$ cat config.mk
export PLATFORM = asap7
export DESIGN_NAME = move_resolver
export DESIGN_NICKNAME = d
export VERILOG_FILES = /design/src/rtl/pbs_pkg.sv /design/src/rtl/move_resolver_lfsr16.sv /design/src/rtl/move_resolver.sv
export SDC_FILE = /design/constraint.sdc
export NUM_CORES = 1
export LEC_CHECK = 0
export ABC_AREA = 0
export BUFFER_PORTS_ARGS = -buffer_cell BUFx2_ASAP7_75t_R
export CAP_MARGIN = 10
export CORE_AREA = 1 1 7.9 7.5
export CORNER = TC
export CTS_BUF_LIST = BUFx4_ASAP7_75t_R
export DETAILED_ROUTE_END_ITERATION = 10
export DIE_AREA = 0 0 8.9 8.5
export GPL_TIMING_DRIVEN = 0
export PLACE_DENSITY = 0.6
export SYNTH_ARGS = -nofsm -noshare
export SYNTH_HDL_FRONTEND = slang
export SYNTH_SLANG_ARGS = --single-unit
$ cat constraint.sdc
# times in ps, capacitances in fF
create_clock -name clk -period 415 [get_ports clk]
set_clock_uncertainty 15 [all_clocks]
set_input_delay 62.25 -clock clk [delete_from_list [all_inputs] [get_ports clk]]
set_output_delay 62.25 -clock clk [all_outputs]
set_load 0.5 [all_outputs]
$ cat src/rtl/pbs_pkg.sv
// -----------------------------------------------------------------------------
// pbs_pkg
// Shared definitions for the battle-game attack resolver:
//   - stat and move widths
//   - move damage/accuracy table and lookup helpers
//   - resolver FSM state encoding
//   - default LFSR seed
// -----------------------------------------------------------------------------
package pbs_pkg;

  localparam int unsigned STAT_W = 4;
  localparam int unsigned MOVE_W = 2;

  localparam logic [15:0] PBS_DEFAULT_SEED = 16'hACE1;

  // Move table: damage / accuracy per move index.
  localparam logic [STAT_W-1:0] MOVE0_DMG  = 4'd2;
  localparam logic [STAT_W-1:0] MOVE0_ACCU = 4'd15;
  localparam logic [STAT_W-1:0] MOVE1_DMG  = 4'd4;
  localparam logic [STAT_W-1:0] MOVE1_ACCU = 4'd12;
  localparam logic [STAT_W-1:0] MOVE2_DMG  = 4'd6;
  localparam logic [STAT_W-1:0] MOVE2_ACCU = 4'd8;
  localparam logic [STAT_W-1:0] MOVE3_DMG  = 4'd9;
  localparam logic [STAT_W-1:0] MOVE3_ACCU = 4'd5;

  typedef enum logic [1:0] {
    ST_IDLE = 2'd0,
    ST_SEL  = 2'd1,
    ST_ROLL = 2'd2,
    ST_DONE = 2'd3
  } res_state_e;

  function automatic logic [STAT_W-1:0] move_dmg(input logic [MOVE_W-1:0] mv);
    logic [STAT_W-1:0] d;
    case (mv)
      2'd0:    d = MOVE0_DMG;
      2'd1:    d = MOVE1_DMG;
      2'd2:    d = MOVE2_DMG;
      2'd3:    d = MOVE3_DMG;
      default: d = MOVE0_DMG;
    endcase
    return d;
  endfunction

  function automatic logic [STAT_W-1:0] move_accu(input logic [MOVE_W-1:0] mv);
    logic [STAT_W-1:0] a;
    case (mv)
      2'd0:    a = MOVE0_ACCU;
      2'd1:    a = MOVE1_ACCU;
      2'd2:    a = MOVE2_ACCU;
      2'd3:    a = MOVE3_ACCU;
      default: a = MOVE0_ACCU;
    endcase
    return a;
  endfunction

endpackage

$ cat src/rtl/move_resolver_lfsr16.sv
// -----------------------------------------------------------------------------
// lfsr16
// Free-running 16-bit Fibonacci LFSR, polynomial x^16+x^14+x^13+x^11+1,
// shifting left every cycle with the feedback bit entering at bit 0.
// A SEED of zero would lock the register at zero, so it is replaced by the
// package default seed.
// Ports:
//   clk     in   system clock
//   rst     in   synchronous active-high reset (loads the seed)
//   state_o out  current 16-bit LFSR state
// -----------------------------------------------------------------------------
module lfsr16
  import pbs_pkg::*;
#(
  parameter logic [15:0] SEED = 16'hACE1
) (
  input  logic        clk,
  input  logic        rst,
  output logic [15:0] state_o
);

  localparam logic [15:0] LOAD_VAL = (SEED == 16'h0000) ? PBS_DEFAULT_SEED : SEED;

  logic [15:0] state_q;
  logic [15:0] state_d;
  logic        fb_s;

  // Next-state: taps at bits 16/14/13/11 (1-based) map to 15/13/12/10.
  always_comb begin
    fb_s    = state_q[15] ^ state_q[13] ^ state_q[12] ^ state_q[10];
    state_d = {state_q[14:0], fb_s};
  end

  // State register with synchronous seed load.
  always_ff @(posedge clk) begin
    if (rst) begin
      state_q <= LOAD_VAL;
    end else begin
      state_q <= state_d;
    end
  end

  assign state_o = state_q;

endmodule

$ cat src/rtl/move_resolver.sv
// -----------------------------------------------------------------------------
// move_resolver
// Resolves one attack per start pulse: selects the player move (target=0)
// or a pseudo-random AI move (target=1), rolls accuracy against the LFSR (or
// a forced debug roll) and reports hit/miss plus the damage to apply.
// Also provides a combinational damage/accuracy preview of p_move.
//
// Build option: define PBS_CRIT_EN to enable critical hits (roll==0 on a hit
// deals double damage, saturating at the STAT_W maximum).
//
// Ports:
//   clk          in   system clock
//   rst          in   synchronous active-high reset
//   start        in   resolve request, only looked at in IDLE
//   target       in   0: player attacks (p_move), 1: AI attacks (random move)
//   p_move       in   player move select
//   dbg_roll_en  in   use dbg_roll instead of the LFSR roll
//   dbg_roll     in   forced roll value
//   busy         out  high in SEL and ROLL
//   done         out  one-cycle result strobe (DONE state)
//   hit          out  last attack hit
//   dmg_out      out  damage to apply, 0 on a miss
//   ai_move      out  move used by the last AI attack
//   disp_dmg     out  damage of p_move (combinational)
//   disp_accu    out  accuracy of p_move (combinational)
// -----------------------------------------------------------------------------
module move_resolver #(
  parameter logic [15:0] SEED   = 16'hACE1,
  parameter int unsigned STAT_W = 4
) (
  input  logic              clk,
  input  logic              rst,
  input  logic              start,
  input  logic              target,
  input  logic [1:0]        p_move,
  input  logic              dbg_roll_en,
  input  logic [STAT_W-1:0] dbg_roll,
  output logic              busy,
  output logic              done,
  output logic              hit,
  output logic [STAT_W-1:0] dmg_out,
  output logic [1:0]        ai_move,
  output logic [STAT_W-1:0] disp_dmg,
  output logic [STAT_W-1:0] disp_accu
);

  import pbs_pkg::*;

  res_state_e        state_q, state_d;
  logic [1:0]        move_q, move_d;
  logic [1:0]        ai_move_q, ai_move_d;
  logic              hit_q, hit_d;
  logic [STAT_W-1:0] dmg_q, dmg_d;
  logic              busy_q, busy_d;
  logic              done_q, done_d;

  logic [15:0]       lfsr_s;
  logic [1:0]        sel_move_s;
  logic [STAT_W-1:0] roll_s;
  logic [STAT_W-1:0] accu_s;
  logic [STAT_W-1:0] base_dmg_s;
  logic [STAT_W-1:0] hit_dmg_s;
  logic              hit_s;
  logic              unused_lfsr_s;

  lfsr16 #(
    .SEED (SEED)
  ) u_lfsr (
    .clk     (clk),
    .rst     (rst),
    .state_o (lfsr_s)
  );

  // Only the move and roll bits of the LFSR are consumed.
  assign unused_lfsr_s = ^lfsr_s[15:6];

  // Preview for the display decoders: pure lookup, no state involved.
  assign disp_dmg  = STAT_W'(move_dmg(p_move));
  assign disp_accu = STAT_W'(move_accu(p_move));

  assign sel_move_s = target ? lfsr_s[5:4] : p_move;
  assign roll_s     = dbg_roll_en ? dbg_roll : lfsr_s[STAT_W-1:0];
  assign accu_s     = STAT_W'(move_accu(move_q));
  assign base_dmg_s = STAT_W'(move_dmg(move_q));
  assign hit_s      = (roll_s < accu_s);

`ifdef PBS_CRIT_EN
  logic [STAT_W:0] dbl_dmg_s;

  // A zero roll is a critical: doubled damage, clamped to the largest stat.
  assign dbl_dmg_s = {base_dmg_s, 1'b0};
  assign hit_dmg_s = (roll_s != {STAT_W{1'b0}}) ? base_dmg_s :
                     (dbl_dmg_s[STAT_W] ? {STAT_W{1'b1}} : dbl_dmg_s[STAT_W-1:0]);
`else
  assign hit_dmg_s = base_dmg_s;
`endif

  // Next-state and result computation for the resolver FSM.
  always_comb begin
    state_d   = state_q;
    move_d    = move_q;
    ai_move_d = ai_move_q;
    hit_d     = hit_q;
    dmg_d     = dmg_q;
    case (state_q)
      ST_IDLE: begin
        if (start) begin
          state_d = ST_SEL;
        end else begin
          state_d = ST_IDLE;
        end
      end
      ST_SEL: begin
        state_d = ST_ROLL;
        move_d  = sel_move_s;
        if (target) begin
          ai_move_d = sel_move_s;
        end else begin
          ai_move_d = ai_move_q;
        end
      end
      ST_ROLL: begin
        state_d = ST_DONE;
        hit_d   = hit_s;
        if (hit_s) begin
          dmg_d = hit_dmg_s;
        end else begin
          dmg_d = {STAT_W{1'b0}};
        end
      end
      ST_DONE: begin
        state_d = ST_IDLE;
      end
      default: begin
        state_d = ST_IDLE;
      end
    endcase
    // Handshake flags are registered from the next state so they are Moore.
    busy_d = (state_d == ST_SEL) || (state_d == ST_ROLL);
    done_d = (state_d == ST_DONE);
  end

  // State and output registers; reset discards any attack in flight.
  always_ff @(posedge clk) begin
    if (rst) begin
      state_q   <= ST_IDLE;
      move_q    <= 2'd0;
      ai_move_q <= 2'd0;
      hit_q     <= 1'b0;
      dmg_q     <= {STAT_W{1'b0}};
      busy_q    <= 1'b0;
      done_q    <= 1'b0;
    end else begin
      state_q   <= state_d;
      move_q    <= move_d;
      ai_move_q <= ai_move_d;
      hit_q     <= hit_d;
      dmg_q     <= dmg_d;
      busy_q    <= busy_d;
      done_q    <= done_d;
    end
  end

  assign busy    = busy_q;
  assign done    = done_q;
  assign hit     = hit_q;
  assign dmg_out = dmg_q;
  assign ai_move = ai_move_q;

endmodule

==> qor.csv, run 1 <==
stage,metric,value,unit
outcome,status,finished clean,
detailed_routing,wl_per_cell,1.27,um
place,gp_congestion,0.497,
yosys,synth-seq-area-share,0.492,
critical_path,arrival,159,ps
floorplan,fp.coreArea,42.6,um^2
critical_path,critical_path.max_fanout,3,
critical_path,cp.required,338,ps
sta,layout_min_cycle_time,236,ps
sta,fin_setup_tns,0,ps
place,dp_hpwl,204,um
critical_path,startpoint,dmg_out[0]$_SDFFE_PP0P_,
critical_path,r2r_slack,191,ps
grt,grt_max_degree,17,
final_layout,finalNonFillerCells,196,
clock_network,root_buffer,BUFx4,
detailed_routing,dr.first_iter.drc_count,6,
power,powerDensity,7540,mW/mm^2
yosys,syn_inst,121,
final_layout,syn2layout_area_growth,21.3,%
floorplan,die_area,75.7,um^2
sta,hold_viol,0,
detailed_routing,route.detailed.drc,0,
yosys,synth_nets,132,
detailed_routing,dr.pass1.iters,3,
yosys,synth_top_area_cell,DFFHQNx1,
clock_network,cts_tree,built,
clock_network,htreeDepth,1,
clock_network,ctsLongestPathBuffers,2,
critical_path,worst_r2r_startpoint,u_lfsr.state_o[2]$_SDFF_PP0_,
sta,setup_viol,0,
worst_hold_path,hold_path_depth,3,
yosys,synth_top_area_share,0.492,
sta,slew_headroom,0.822,
final_layout,nets,162,
critical_path,r2r-end,dmg_out[0]$_SDFFE_PP0P_,
place,postPlaceCellArea,19.8,um^2
sta,worst_pin_slew,57.0,ps
detailed_routing,wl_m3,123,um
yosys,syn-cell-area,16.6,um^2
floorplan,start_util,0.390,
detailed_routing,detail-route-antenna-nets,0,
yosys,yosys.cell_types.count,22,
worst_hold_path,min_path_type,input pin to flop,
detailed_routing,via_count,1045,
critical_path,crit_path_start_kind,flop,
detailed_routing,wl_m2,86,um
grt,grt_usage,0.0436,
clock_network,postCtsSetupRepairBufs,0,
grt,grt_remaining_overflow,0,
clock_network,ctsResizeCount,0,
yosys,synth_area_per_cell,0.137,um^2
floorplan,num_rows,23,
sta,post-route-period-util,0.570,
power,p_leak,16.2,nW
final_layout,finalInstanceArea,20.1,um^2
grt,grt_pass1_wl,416,um
detailed_routing,via_per_inst,5.33,
sta,timing.fmax,4230,MHz
critical_path,reg2reg_depth,4,
place,io_buffers,25,
floorplan,ios,28,
yosys,synthTopCellsByArea,"DFFHQNx1 (49%), NAND2x1 (11%), INVx1 (5.0%)",
clock_network,cts_hold_buffers,0,
floorplan,die_h,8.50,um
worst_hold_path,worstHoldStart,rst,
clock_network,numCtsBuffers,3,
power,ir_drop,2.35,mV
critical_path,end_kind,output pin,
yosys,ys_ff_latch,28,
detailed_routing,routed_wirelength,249,um
yosys,synth_ff_type,DFFHQNx1,
yosys,async_reset_ff_frac,0,
sta,finalMaxSlewViolations,0,
clock_network,cts.sink_count,28,
grt,grt_pass1_vias,1053,
flow_run,drv_cap,0,
critical_path,criticalPathCategory,flop to output pin,
place,place_inst,192,
final_layout,antenna_cells,0,
sta,rsz0062_at_grt,no,
worst_hold_path,whs_endpoint,done$_SDFF_PP0_,
detailed_routing,route.m4.wl,15,um
clock_network,clk_latency,54,ps
floorplan,die_w,8.90,um
clock_network,clkTransAtPathRegs,28,ps
final_layout,drive_gt1_frac,0.413,
yosys,ys_warn_count,1,
## logic make-up after synthesis
family                 share of synthesized area
AND/OR/NAND/NOR                            0.242
flip-flops                                 0.492
buffers and inverters                     0.0852
AO/OA/AOI/OAI                              0.133
XOR/XNOR                                  0.0483
## flip-flops by register name (all words and copies together) (netlist names)
register        flops
busy                1
dmg_out             3
ai_move             2
hit                 1
u_lfsr.state_o     16
move_q              2
done                1
state_q             2
## through the flow
step                       util  setup slack [ps]  power (mW)  hold WS (ps)
final                     0.473               179       0.152          19.3
after floorplan               -               177       0.111          30.7
after global routing      0.473               174       0.156          19.8
after global placement    0.464               172       0.118          31.2
after detailed placement  0.464               171       0.118          31.7
after CTS                 0.473               177       0.154          19.0
## layout make-up
cell class,count,area (um^2)
Sequential cell,28,8.16
Timing Repair Buffer,25,1.82
Tap cell,46,1.34
Clock buffer,3,0.306
Buffer,7,0.583
Fill cell,224,22.4
Clock inverter,1,0.0729
Inverter,19,0.831
Multi-Input combinational cell,67,7.03
## placed cells by master (no fill, tap or decap)
master    count
OA211x2       6
BUFx6f        1
AOI211x1      2
AO33x2        4
AND5x1        1
OR3x1         1
INVx1        19
AND2x2        5
XOR2x2        3
OA21x2        1
OR2x2         4
INVx3         1
AND3x1        2
BUFx4         3
AO221x2       1
AO22x1        1
XNOR2x2       2
AO21x1        2
OR5x1         1
AND4x1        2
NOR2x1        9
DFFHQNx1     28
BUFx2        31
NAND2x1      20
## synthesized netlist by cell type, types with 2 or more instances
cell,instances
NOR2x1,9
XNOR2x2,2
DFFHQNx1,28
NAND2x1,20
AOI211x1,2
BUFx2,6
AO33x2,4
AND2x2,5
AO21x1,2
AND4x1,2
INVx1,19
AND3x1,2
OA211x2,6
OR2x2,4
XOR2x2,3
## critical path: stages (launching register included)
cell and delay (ps):
DFFHQNx1 53, INVx1 13, BUFx2 21, BUFx2 17
## how the worst max path moves through the flow
stage                                    to  cells past startpoint
finish                           dmg_out[3]                      3
CTS                              dmg_out[3]                      3
global route                     dmg_out[3]                      3
global placement    dmg_out[0]$_SDFFE_PP0P_                      5
floorplan           dmg_out[1]$_SDFFE_PP0P_                      5
detailed placement  dmg_out[0]$_SDFFE_PP0P_                      5
## where the power goes
group	internal, mW	switching, mW
Combinational	0.0139	0.0108
Sequential	0.0858	0.00400
Clock	0.0142	0.0233
Total	0.114	0.0381
## per-layer routing
metal | GRT usage | vias to the layer above | part of all wire
M6 | 0 | 0 | 0
M7 | 0 | - | 0
M4 | 0.0204 | 24 | 0.060
M3 | 0.0923 | 45 | 0.49
M5 | 0.0268 | 0 | 0.092
M2 | 0.0747 | 529 | 0.35
M1 | - | 447 | -
(Power assumes the default switching activity.)
==> run 2, diff against run 1 <==
==> constraint.sdc (replaced) <==
# times in ps, capacitances in fF
create_clock -name clk -period 220 [get_ports clk]
set_clock_uncertainty 15 [all_clocks]
set_input_delay 33 -clock clk [delete_from_list [all_inputs] [get_ports clk]]
set_output_delay 33 -clock clk [all_outputs]
set_load 0.5 [all_outputs]
==> run 2 against run 1 <==
Net effect:
- the run now ends with setup timing unresolved
- setup slack got worse by 180 ps
- clock-buffer cell count did not move
- clock power grew 89%
- non-clock buffer count is 6 higher
- cell area increased by 2.5%
- core utilization is 1.2 points higher
- sequential cell count stayed put
==> qor.csv, run 2 (synthesis gave the netlist of run 1 again) <==
stage,metric,value,unit,change
critical_path,criticalPathCategory,flop to flop,,was flop to output pin
critical_path,reg2reg_depth,4,,unchanged
detailed_routing,via_per_inst,5.23,,was 5.33
sta,slew_headroom,0.822,,about the same
sta,worst_pin_slew,57.0,ps,about the same
clock_network,numCtsBuffers,3,,unchanged
grt,grt_max_degree,17,,unchanged
grt,grt_pass1_vias,1075,,was 1053
clock_network,ctsResizeCount,0,,unchanged
sta,finalWorstSetupSlack,-1.06,ps,was 179 ps
detailed_routing,routed_wirelength,255,um,was 249 um
sta,timing.fmax,4520,MHz,
sta,hold_viol,0,,unchanged
clock_network,root_buffer,BUFx4,,unchanged
critical_path,cp.depth,4,,was 3
critical_path,r2r-end,dmg_out[0]$_SDFFE_PP0P_,,unchanged
final_layout,finalNonFillerCells,202,,was 196
critical_path,critPathTopFamily,simple AND/OR/NAND/NOR gates,,was flip-flops
final_layout,multi_input_area,7.03,um^2,unchanged
sta,layout_min_cycle_time,221,ps,
final_layout,regArea,8.16,um^2,unchanged
final_layout,largest_register_ffs,16,,unchanged
detailed_routing,via_count,1056,,was 1045
place,dp_hpwl,204,um,unchanged
critical_path,cp-endpoint,dmg_out[0]$_SDFFE_PP0P_,,was dmg_out[3]
grt,grt_remaining_overflow,0,,unchanged
clock_network,clk_latency,54,ps,about the same
clock_network,cts.sink_count,28,,unchanged
critical_path,crit_path_max_incr_delay,57,ps,was 53 ps
clock_network,clkTransAtPathRegs,28,ps,about the same
place,postPlaceCellArea,19.8,um^2,unchanged
floorplan,start_util,0.390,,unchanged
grt,grt_pass1_wl,421,um,was 416 um
floorplan,die_h,8.50,um,unchanged
final_layout,drive_gt1_frac,0.436,,was 0.413
place,io_buffers,25,,unchanged
place,gp_congestion,0.497,,unchanged
sta,rsz0062_at_grt,yes,,was no
critical_path,crit_slowest_cell,DFFHQNx1,,unchanged
place,place_inst,192,,unchanged
final_layout,final_common_cell,BUFx2,,unchanged
sta,finalMaxSlewViolations,0,,unchanged
clock_network,ctsLongestPathBuffers,2,,unchanged
floorplan,die_area,75.7,um^2,unchanged
detailed_routing,detail-route-antenna-nets,0,,unchanged
critical_path,crit_path_start_kind,flop,,unchanged
final_layout,fill_cells,227,,was 224
detailed_routing,dr.pass1.iters,3,,unchanged
place,dp_slack,-0.720,ps,was 171 ps
power,powerDensity,14100,mW/mm^2,was 7540 mW/mm^2
detailed_routing,wl_per_cell,1.26,um,was 1.27 um
critical_path,r2r_slack,-1,ps,was 191 ps
worst_hold_path,min_path_type,input pin to flop,,unchanged
critical_path,critical_path.max_fanout,4,,was 3
detailed_routing,dr.first_iter.drc_count,12,,was 6
power,p_leak,16.8,nW,was 16.2 nW
floorplan,ios,28,,unchanged
critical_path,end_kind,flop,,was output pin
power,ir_drop,4.45,mV,was 2.35 mV
sta,fin_setup_tns,-3.83,ps,was 0 ps
sta,post-route-period-util,1.00,,
power,power,0.291,mW,was 0.152 mW
outcome,violations,setup timing,,
final_layout,nets,168,,was 162
outcome,status,"complete, but fails checks",,was finished clean
clock_network,htreeDepth,1,,unchanged
final_layout,antenna_cells,0,,unchanged
floorplan,num_rows,23,,unchanged
critical_path,path_cells,OR2x2 > AND2x2 > OR5x1 > AO33x2,,was INVx1 > BUFx2 > BUFx2
critical_path,path_buf_inv,0,,was 3
floorplan,fp.coreArea,42.6,um^2,unchanged
grt,grt_usage,0.0442,,was 0.0436
flow_run,drv_cap,0,,unchanged
clock_network,cts_tree,built,,unchanged
final_layout,finalInstanceArea,20.6,um^2,was 20.1 um^2
critical_path,arrival,258,ps,was 159 ps
critical_path,startpoint,u_lfsr.state_o[2]$_SDFF_PP0_,,was dmg_out[0]$_SDFFE_PP0P_
sta,setup_viol,4,,was 0
final_layout,layout_common_cells,"BUFx2 (33), DFFHQNx1 (28), NAND2x1 (20), INVx1 (19), NOR2x1 (9)",,"was BUFx2 (31), DFFHQNx1 (28), NAND2x1 (20), INVx1 (19), NOR2x1 (9)"
critical_path,worst_r2r_startpoint,u_lfsr.state_o[2]$_SDFF_PP0_,,unchanged
critical_path,cp.required,257,ps,was 338 ps
final_layout,syn2layout_area_growth,24.3,%,was 21.3%
detailed_routing,route.detailed.drc,0,,unchanged
floorplan,die_w,8.90,um,unchanged
-- run 2: cell types whose count changed in the layout (fill, tap and decap cells not counted) --
cell / before / now
BUFx2: 31 / 33
BUFx3: 0 / 4
-- run 2: cell type report --
type	count	area share
Buffer	7	0.0282
Sequential cell	28	0.395
Inverter	19	0.0403
Clock buffer	3	0.0148
Clock inverter	1	0.00353
Tap cell	46	0.0650
Multi-Input combinational cell	67	0.340
Timing Repair Buffer	31	0.112
-- run 2: per-stage QoR --
step / hold slack (ps) / util
floorplan: 30.7 / -
global placement: 31.2 / 0.464
detailed placement: 31.7 / 0.464
CTS: 5.58 / 0.483
global route: 6.68 / 0.485
finish: 5.40 / 0.485
-- run 2: worst min path at each step --
stage | slack, ps | end | cells past startpoint | startpoint
CTS | 6 | done$_SDFF_PP0_ | 4 | rst
detailed placement | 32 | u_lfsr.state_o[15]$_SDFF_PP1_ | 1 | u_lfsr.state_o[14]$_SDFF_PP0_
floorplan | 31 | u_lfsr.state_o[10]$_SDFF_PP1_ | 1 | u_lfsr.state_o[9]$_SDFF_PP0_
global placement | 31 | u_lfsr.state_o[10]$_SDFF_PP1_ | 1 | u_lfsr.state_o[9]$_SDFF_PP0_
finish | 5 | done$_SDFF_PP0_ | 4 | rst
global route | 7 | done$_SDFF_PP0_ | 4 | rst
-- run 2: worst register-to-register path, stage by stage, from the launching register on --
cell and delay, ps:
DFFHQNx1 57, OR2x2 28, AND2x2 20, OR5x1 56, AO33x2 44
-- run 2: power breakdown --
group          total, mW  switching, mW  internal [mW]
clock network     0.0709         0.0441         0.0269
logic             0.0509         0.0215         0.0294
registers          0.169        0.00728          0.162
total              0.291         0.0728          0.218
-- run 2: routing by layer --
layer	track usage	wire length (um)	vias to the layer above	part of all wire
M2	0.0757	89	533	0.35
M4	0.0204	15	24	0.059
M1	-	-	459	-
M7	0	0	-	0
M5	0.0268	23	0	0.090
M3	0.0940	126	40	0.49
M6	0	0	0	0
-- run 2: what timing repair did --
action,in CTS,in global routing
pin swaps,0,0
hold buffers,2,0
endpoints found under the hold margin,3,0
endpoints found under the setup margin,4,4
setup buffers,3,1
gates cloned,0,0
==> run 3, diff against run 2 <==
--- a/config.mk
+++ b/config.mk
@@ -8,13 +8,14 @@
 export ABC_AREA = 0
 export BUFFER_PORTS_ARGS = -buffer_cell BUFx2_ASAP7_75t_R
 export CAP_MARGIN = 10
-export CORE_AREA = 1 1 7.9 7.5
+export CORE_AREA = 1 1 8.6 6.9
 export CORNER = TC
 export CTS_BUF_LIST = BUFx4_ASAP7_75t_R
 export DETAILED_ROUTE_END_ITERATION = 10
-export DIE_AREA = 0 0 8.9 8.5
+export DIE_AREA = 0 0 9.6 7.9
 export GPL_TIMING_DRIVEN = 0
-export PLACE_DENSITY = 0.6
+export PLACE_DENSITY = 0.61
+export SLEW_MARGIN = 15
 export SYNTH_ARGS = -nofsm -noshare
 export SYNTH_HDL_FRONTEND = slang
 export SYNTH_SLANG_ARGS = --single-unit
==> run 3 against run 2 <==
Net effect:
- the flow now finishes without violations
- core utilization down 0.79 points
- worst hold slack about the same
- setup slack better by 1.3 ps
- routed wire length down 0.39%
- combinational power down 1%
- first-iteration DRC count up 58%
==> qor.csv, run 3 (synthesis gave the netlist of run 1 again) <==
stage,metric,value,unit,change
clock_network,numCtsBuffers,3,,unchanged
clock_network,clkTransAtPathRegs,28,ps,about the same
sta,worst_pin_slew,58.3,ps,was 57.0 ps
critical_path,crit_path_start_kind,flop,,unchanged
critical_path,crit_slowest_cell,DFFHQNx1,,unchanged
clock_network,ctsLongestPathBuffers,2,,unchanged
floorplan,start_util,0.387,,was 0.390
place,dp_hpwl,198,um,was 204 um
detailed_routing,wl_per_cell,1.29,um,was 1.26 um
critical_path,worst_r2r_startpoint,u_lfsr.state_o[0]$_SDFF_PP1_,,was u_lfsr.state_o[2]$_SDFF_PP0_
clock_network,root_buffer,BUFx4,,unchanged
grt,grt_max_degree,17,,unchanged
power,ir_drop,4.82,mV,was 4.45 mV
sta,finalMaxSlewViolations,0,,unchanged
final_layout,drive_gt1_frac,0.432,,was 0.436
critical_path,path_cells,OR2x2 > AND4x1 > OR5x1 > AO33x2,,was OR2x2 > AND2x2 > OR5x1 > AO33x2
worst_hold_path,whs_endpoint,done$_SDFF_PP0_,,unchanged
final_layout,layout_common_cells,"BUFx2 (33), DFFHQNx1 (28), NAND2x1 (20), INVx1 (19), NOR2x1 (9)",,unchanged
critical_path,r2r_slack,0.2,ps,was -1 ps
place,postPlaceCellArea,19.7,um^2,was 19.8 um^2
sta,layout_min_cycle_time,220,ps,was 221 ps
clock_network,clk_latency,55,ps,was 54 ps
sta,setup_viol,0,,was 4
sta,rsz0062_at_grt,yes,,unchanged
floorplan,num_rows,21,,was 23
detailed_routing,wl_m3,118,um,was 126 um
grt,grt_pass1_wl,428,um,was 421 um
place,gp_congestion,0.499,,was 0.497
worst_hold_path,worstHoldStart,rst,,unchanged
floorplan,die_w,9.60,um,was 8.90 um
floorplan,die_area,75.8,um^2,was 75.7 um^2
critical_path,cp.required,257,ps,about the same
clock_network,cts.sink_count,28,,unchanged
final_layout,largest_register_ffs,16,,unchanged
grt,grt_pass1_vias,1099,,was 1075
detailed_routing,dr.pass1.iters,4,,was 3
critical_path,r2r-end,dmg_out[2]$_SDFFE_PP0P_,,was dmg_out[0]$_SDFFE_PP0P_
critical_path,criticalPathCategory,flop to flop,,unchanged
critical_path,end_kind,flop,,unchanged
floorplan,ios,28,,unchanged
sta,post-route-period-util,0.999,,was 1.00
power,powerDensity,14200,mW/mm^2,was 14100 mW/mm^2
worst_hold_path,hold_path_depth,4,,unchanged
critical_path,critical_path.max_fanout,4,,unchanged
clock_network,htreeDepth,1,,unchanged
detailed_routing,via_per_inst,5.54,,was 5.23
sta,fin_setup_tns,0,ps,was -3.83 ps
final_layout,syn2layout_area_growth,23.1,%,was 24.3%
critical_path,crit_path_max_incr_delay,57,ps,about the same
floorplan,fp.coreArea,42.9,um^2,was 42.6 um^2
detailed_routing,route.m4.wl,22,um,was 15 um
critical_path,arrival,257,ps,was 258 ps
final_layout,final_common_cell,BUFx2,,unchanged
grt,grt_usage,0.0441,,was 0.0442
sta,timing.fmax,4550,MHz,was 4520 MHz
flow_run,drv_cap,0,,unchanged
floorplan,die_h,7.90,um,was 8.50 um
final_layout,finalInstanceArea,20.4,um^2,was 20.6 um^2
final_layout,utilization,0.477,,was 0.485
final_layout,antenna_cells,0,,unchanged
final_layout,nets,167,,was 168
place,io_buffers,25,,unchanged
critical_path,reg2reg_depth,4,,unchanged
power,p_leak,16.7,nW,was 16.8 nW
detailed_routing,dr.first_iter.drc_count,19,,was 12
outcome,status,finished clean,,"was complete, but fails checks"
clock_network,cts_tree,built,,unchanged
sta,finalWorstSetupSlack,0.249,ps,was -1.06 ps
sta,hold_viol,0,,unchanged
worst_hold_path,min_path_type,input pin to flop,,unchanged
grt,grt_remaining_overflow,0,,unchanged
critical_path,critPathTopFamily,simple AND/OR/NAND/NOR gates,,unchanged
detailed_routing,detail-route-antenna-nets,0,,unchanged
detailed_routing,via_count,1092,,was 1056
place,dp_slack,0.251,ps,was -0.720 ps
clock_network,ctsResizeCount,0,,unchanged
detailed_routing,wl_m2,96,um,was 89 um
power,power,0.291,mW,about the same
detailed_routing,routed_wirelength,254,um,was 255 um
sta,slew_headroom,0.818,,was 0.822
detailed_routing,route.detailed.drc,0,,unchanged
critical_path,path_buf_inv,0,,unchanged
[run 3: cell types whose count changed in the layout (fill, tap and decap cells not counted)]
cell,change
BUFx3,-1
[run 3: cell type report]
type,instances,area (um^2)
clock buffers,3,0.306
repair buffers,30,2.23
multi-input cells,67,7.03
clock inverters,1,0.0729
fillers,233,22.4
well taps,42,1.22
plain buffers,7,0.583
flip-flops and latches,28,8.16
inverters,19,0.831
[run 3: worst max-delay path by stage]
stage	start	endpoint	slack, ps	cells after the start
6_report	u_lfsr.state_o[0]$_SDFF_PP1_	dmg_out[2]$_SDFFE_PP0P_	0.2	4
5_1_grt	u_lfsr.state_o[0]$_SDFF_PP1_	dmg_out[0]$_SDFFE_PP0P_	-7	4
4_1_cts	u_lfsr.state_o[0]$_SDFF_PP1_	dmg_out[1]$_SDFFE_PP0P_	0.2	4
3_5_place_dp	u_lfsr.state_o[2]$_SDFF_PP0_	dmg_out[1]$_SDFFE_PP0P_	0.3	4
3_3_place_gp	state_q[1]$_SDFF_PP0_	dmg_out[0]$_SDFFE_PP0P_	0.7	4
2_1_floorplan	u_lfsr.state_o[2]$_SDFF_PP0_	dmg_out[1]$_SDFFE_PP0P_	7	4
[run 3: where the power goes]
group | total, mW | internal, mW | leakage (nW) | switching, mW
registers | 0.169 | 0.162 | 6.29 | 0.00738
clock network | 0.0716 | 0.0269 | 0.435 | 0.0447
logic | 0.0503 | 0.0289 | 9.95 | 0.0214
total | 0.291 | 0.218 | 16.7 | 0.0735
[run 3: tightest hold or removal path: stages]
cell	delay (ps)
BUFx2	13
BUFx2	17
INVx1	8
AND3x1	19
[run 3: routing by layer]
metal	share of wire	GRT usage
M2	0.38	0.0928
M3	0.46	0.0868
M4	0.087	0.0226
M5	0.067	0.0143
M6	0	0
M7	0	0
[run 3: what timing repair did]
action / 4_1_cts / 5_1_grt
endpoints found under the setup margin: 4 / 4
pin swaps: 1 / 0
hold buffers: 2 / 0
gates cloned: 0 / 0
setup buffers: 3 / 0
hold endpoints to repair: 3 / 0
[run 3: metrics by stage]
| stage | std cells | hold WS [ps] |
|---|---|---|
| after global placement | 188 | 31.6 |
| final | 197 | 5.40 |
| after floorplan | 121 | 30.7 |
| after CTS | 197 | 4.72 |
| after detailed placement | 188 | 31.8 |
| after global routing | 197 | 5.10 |
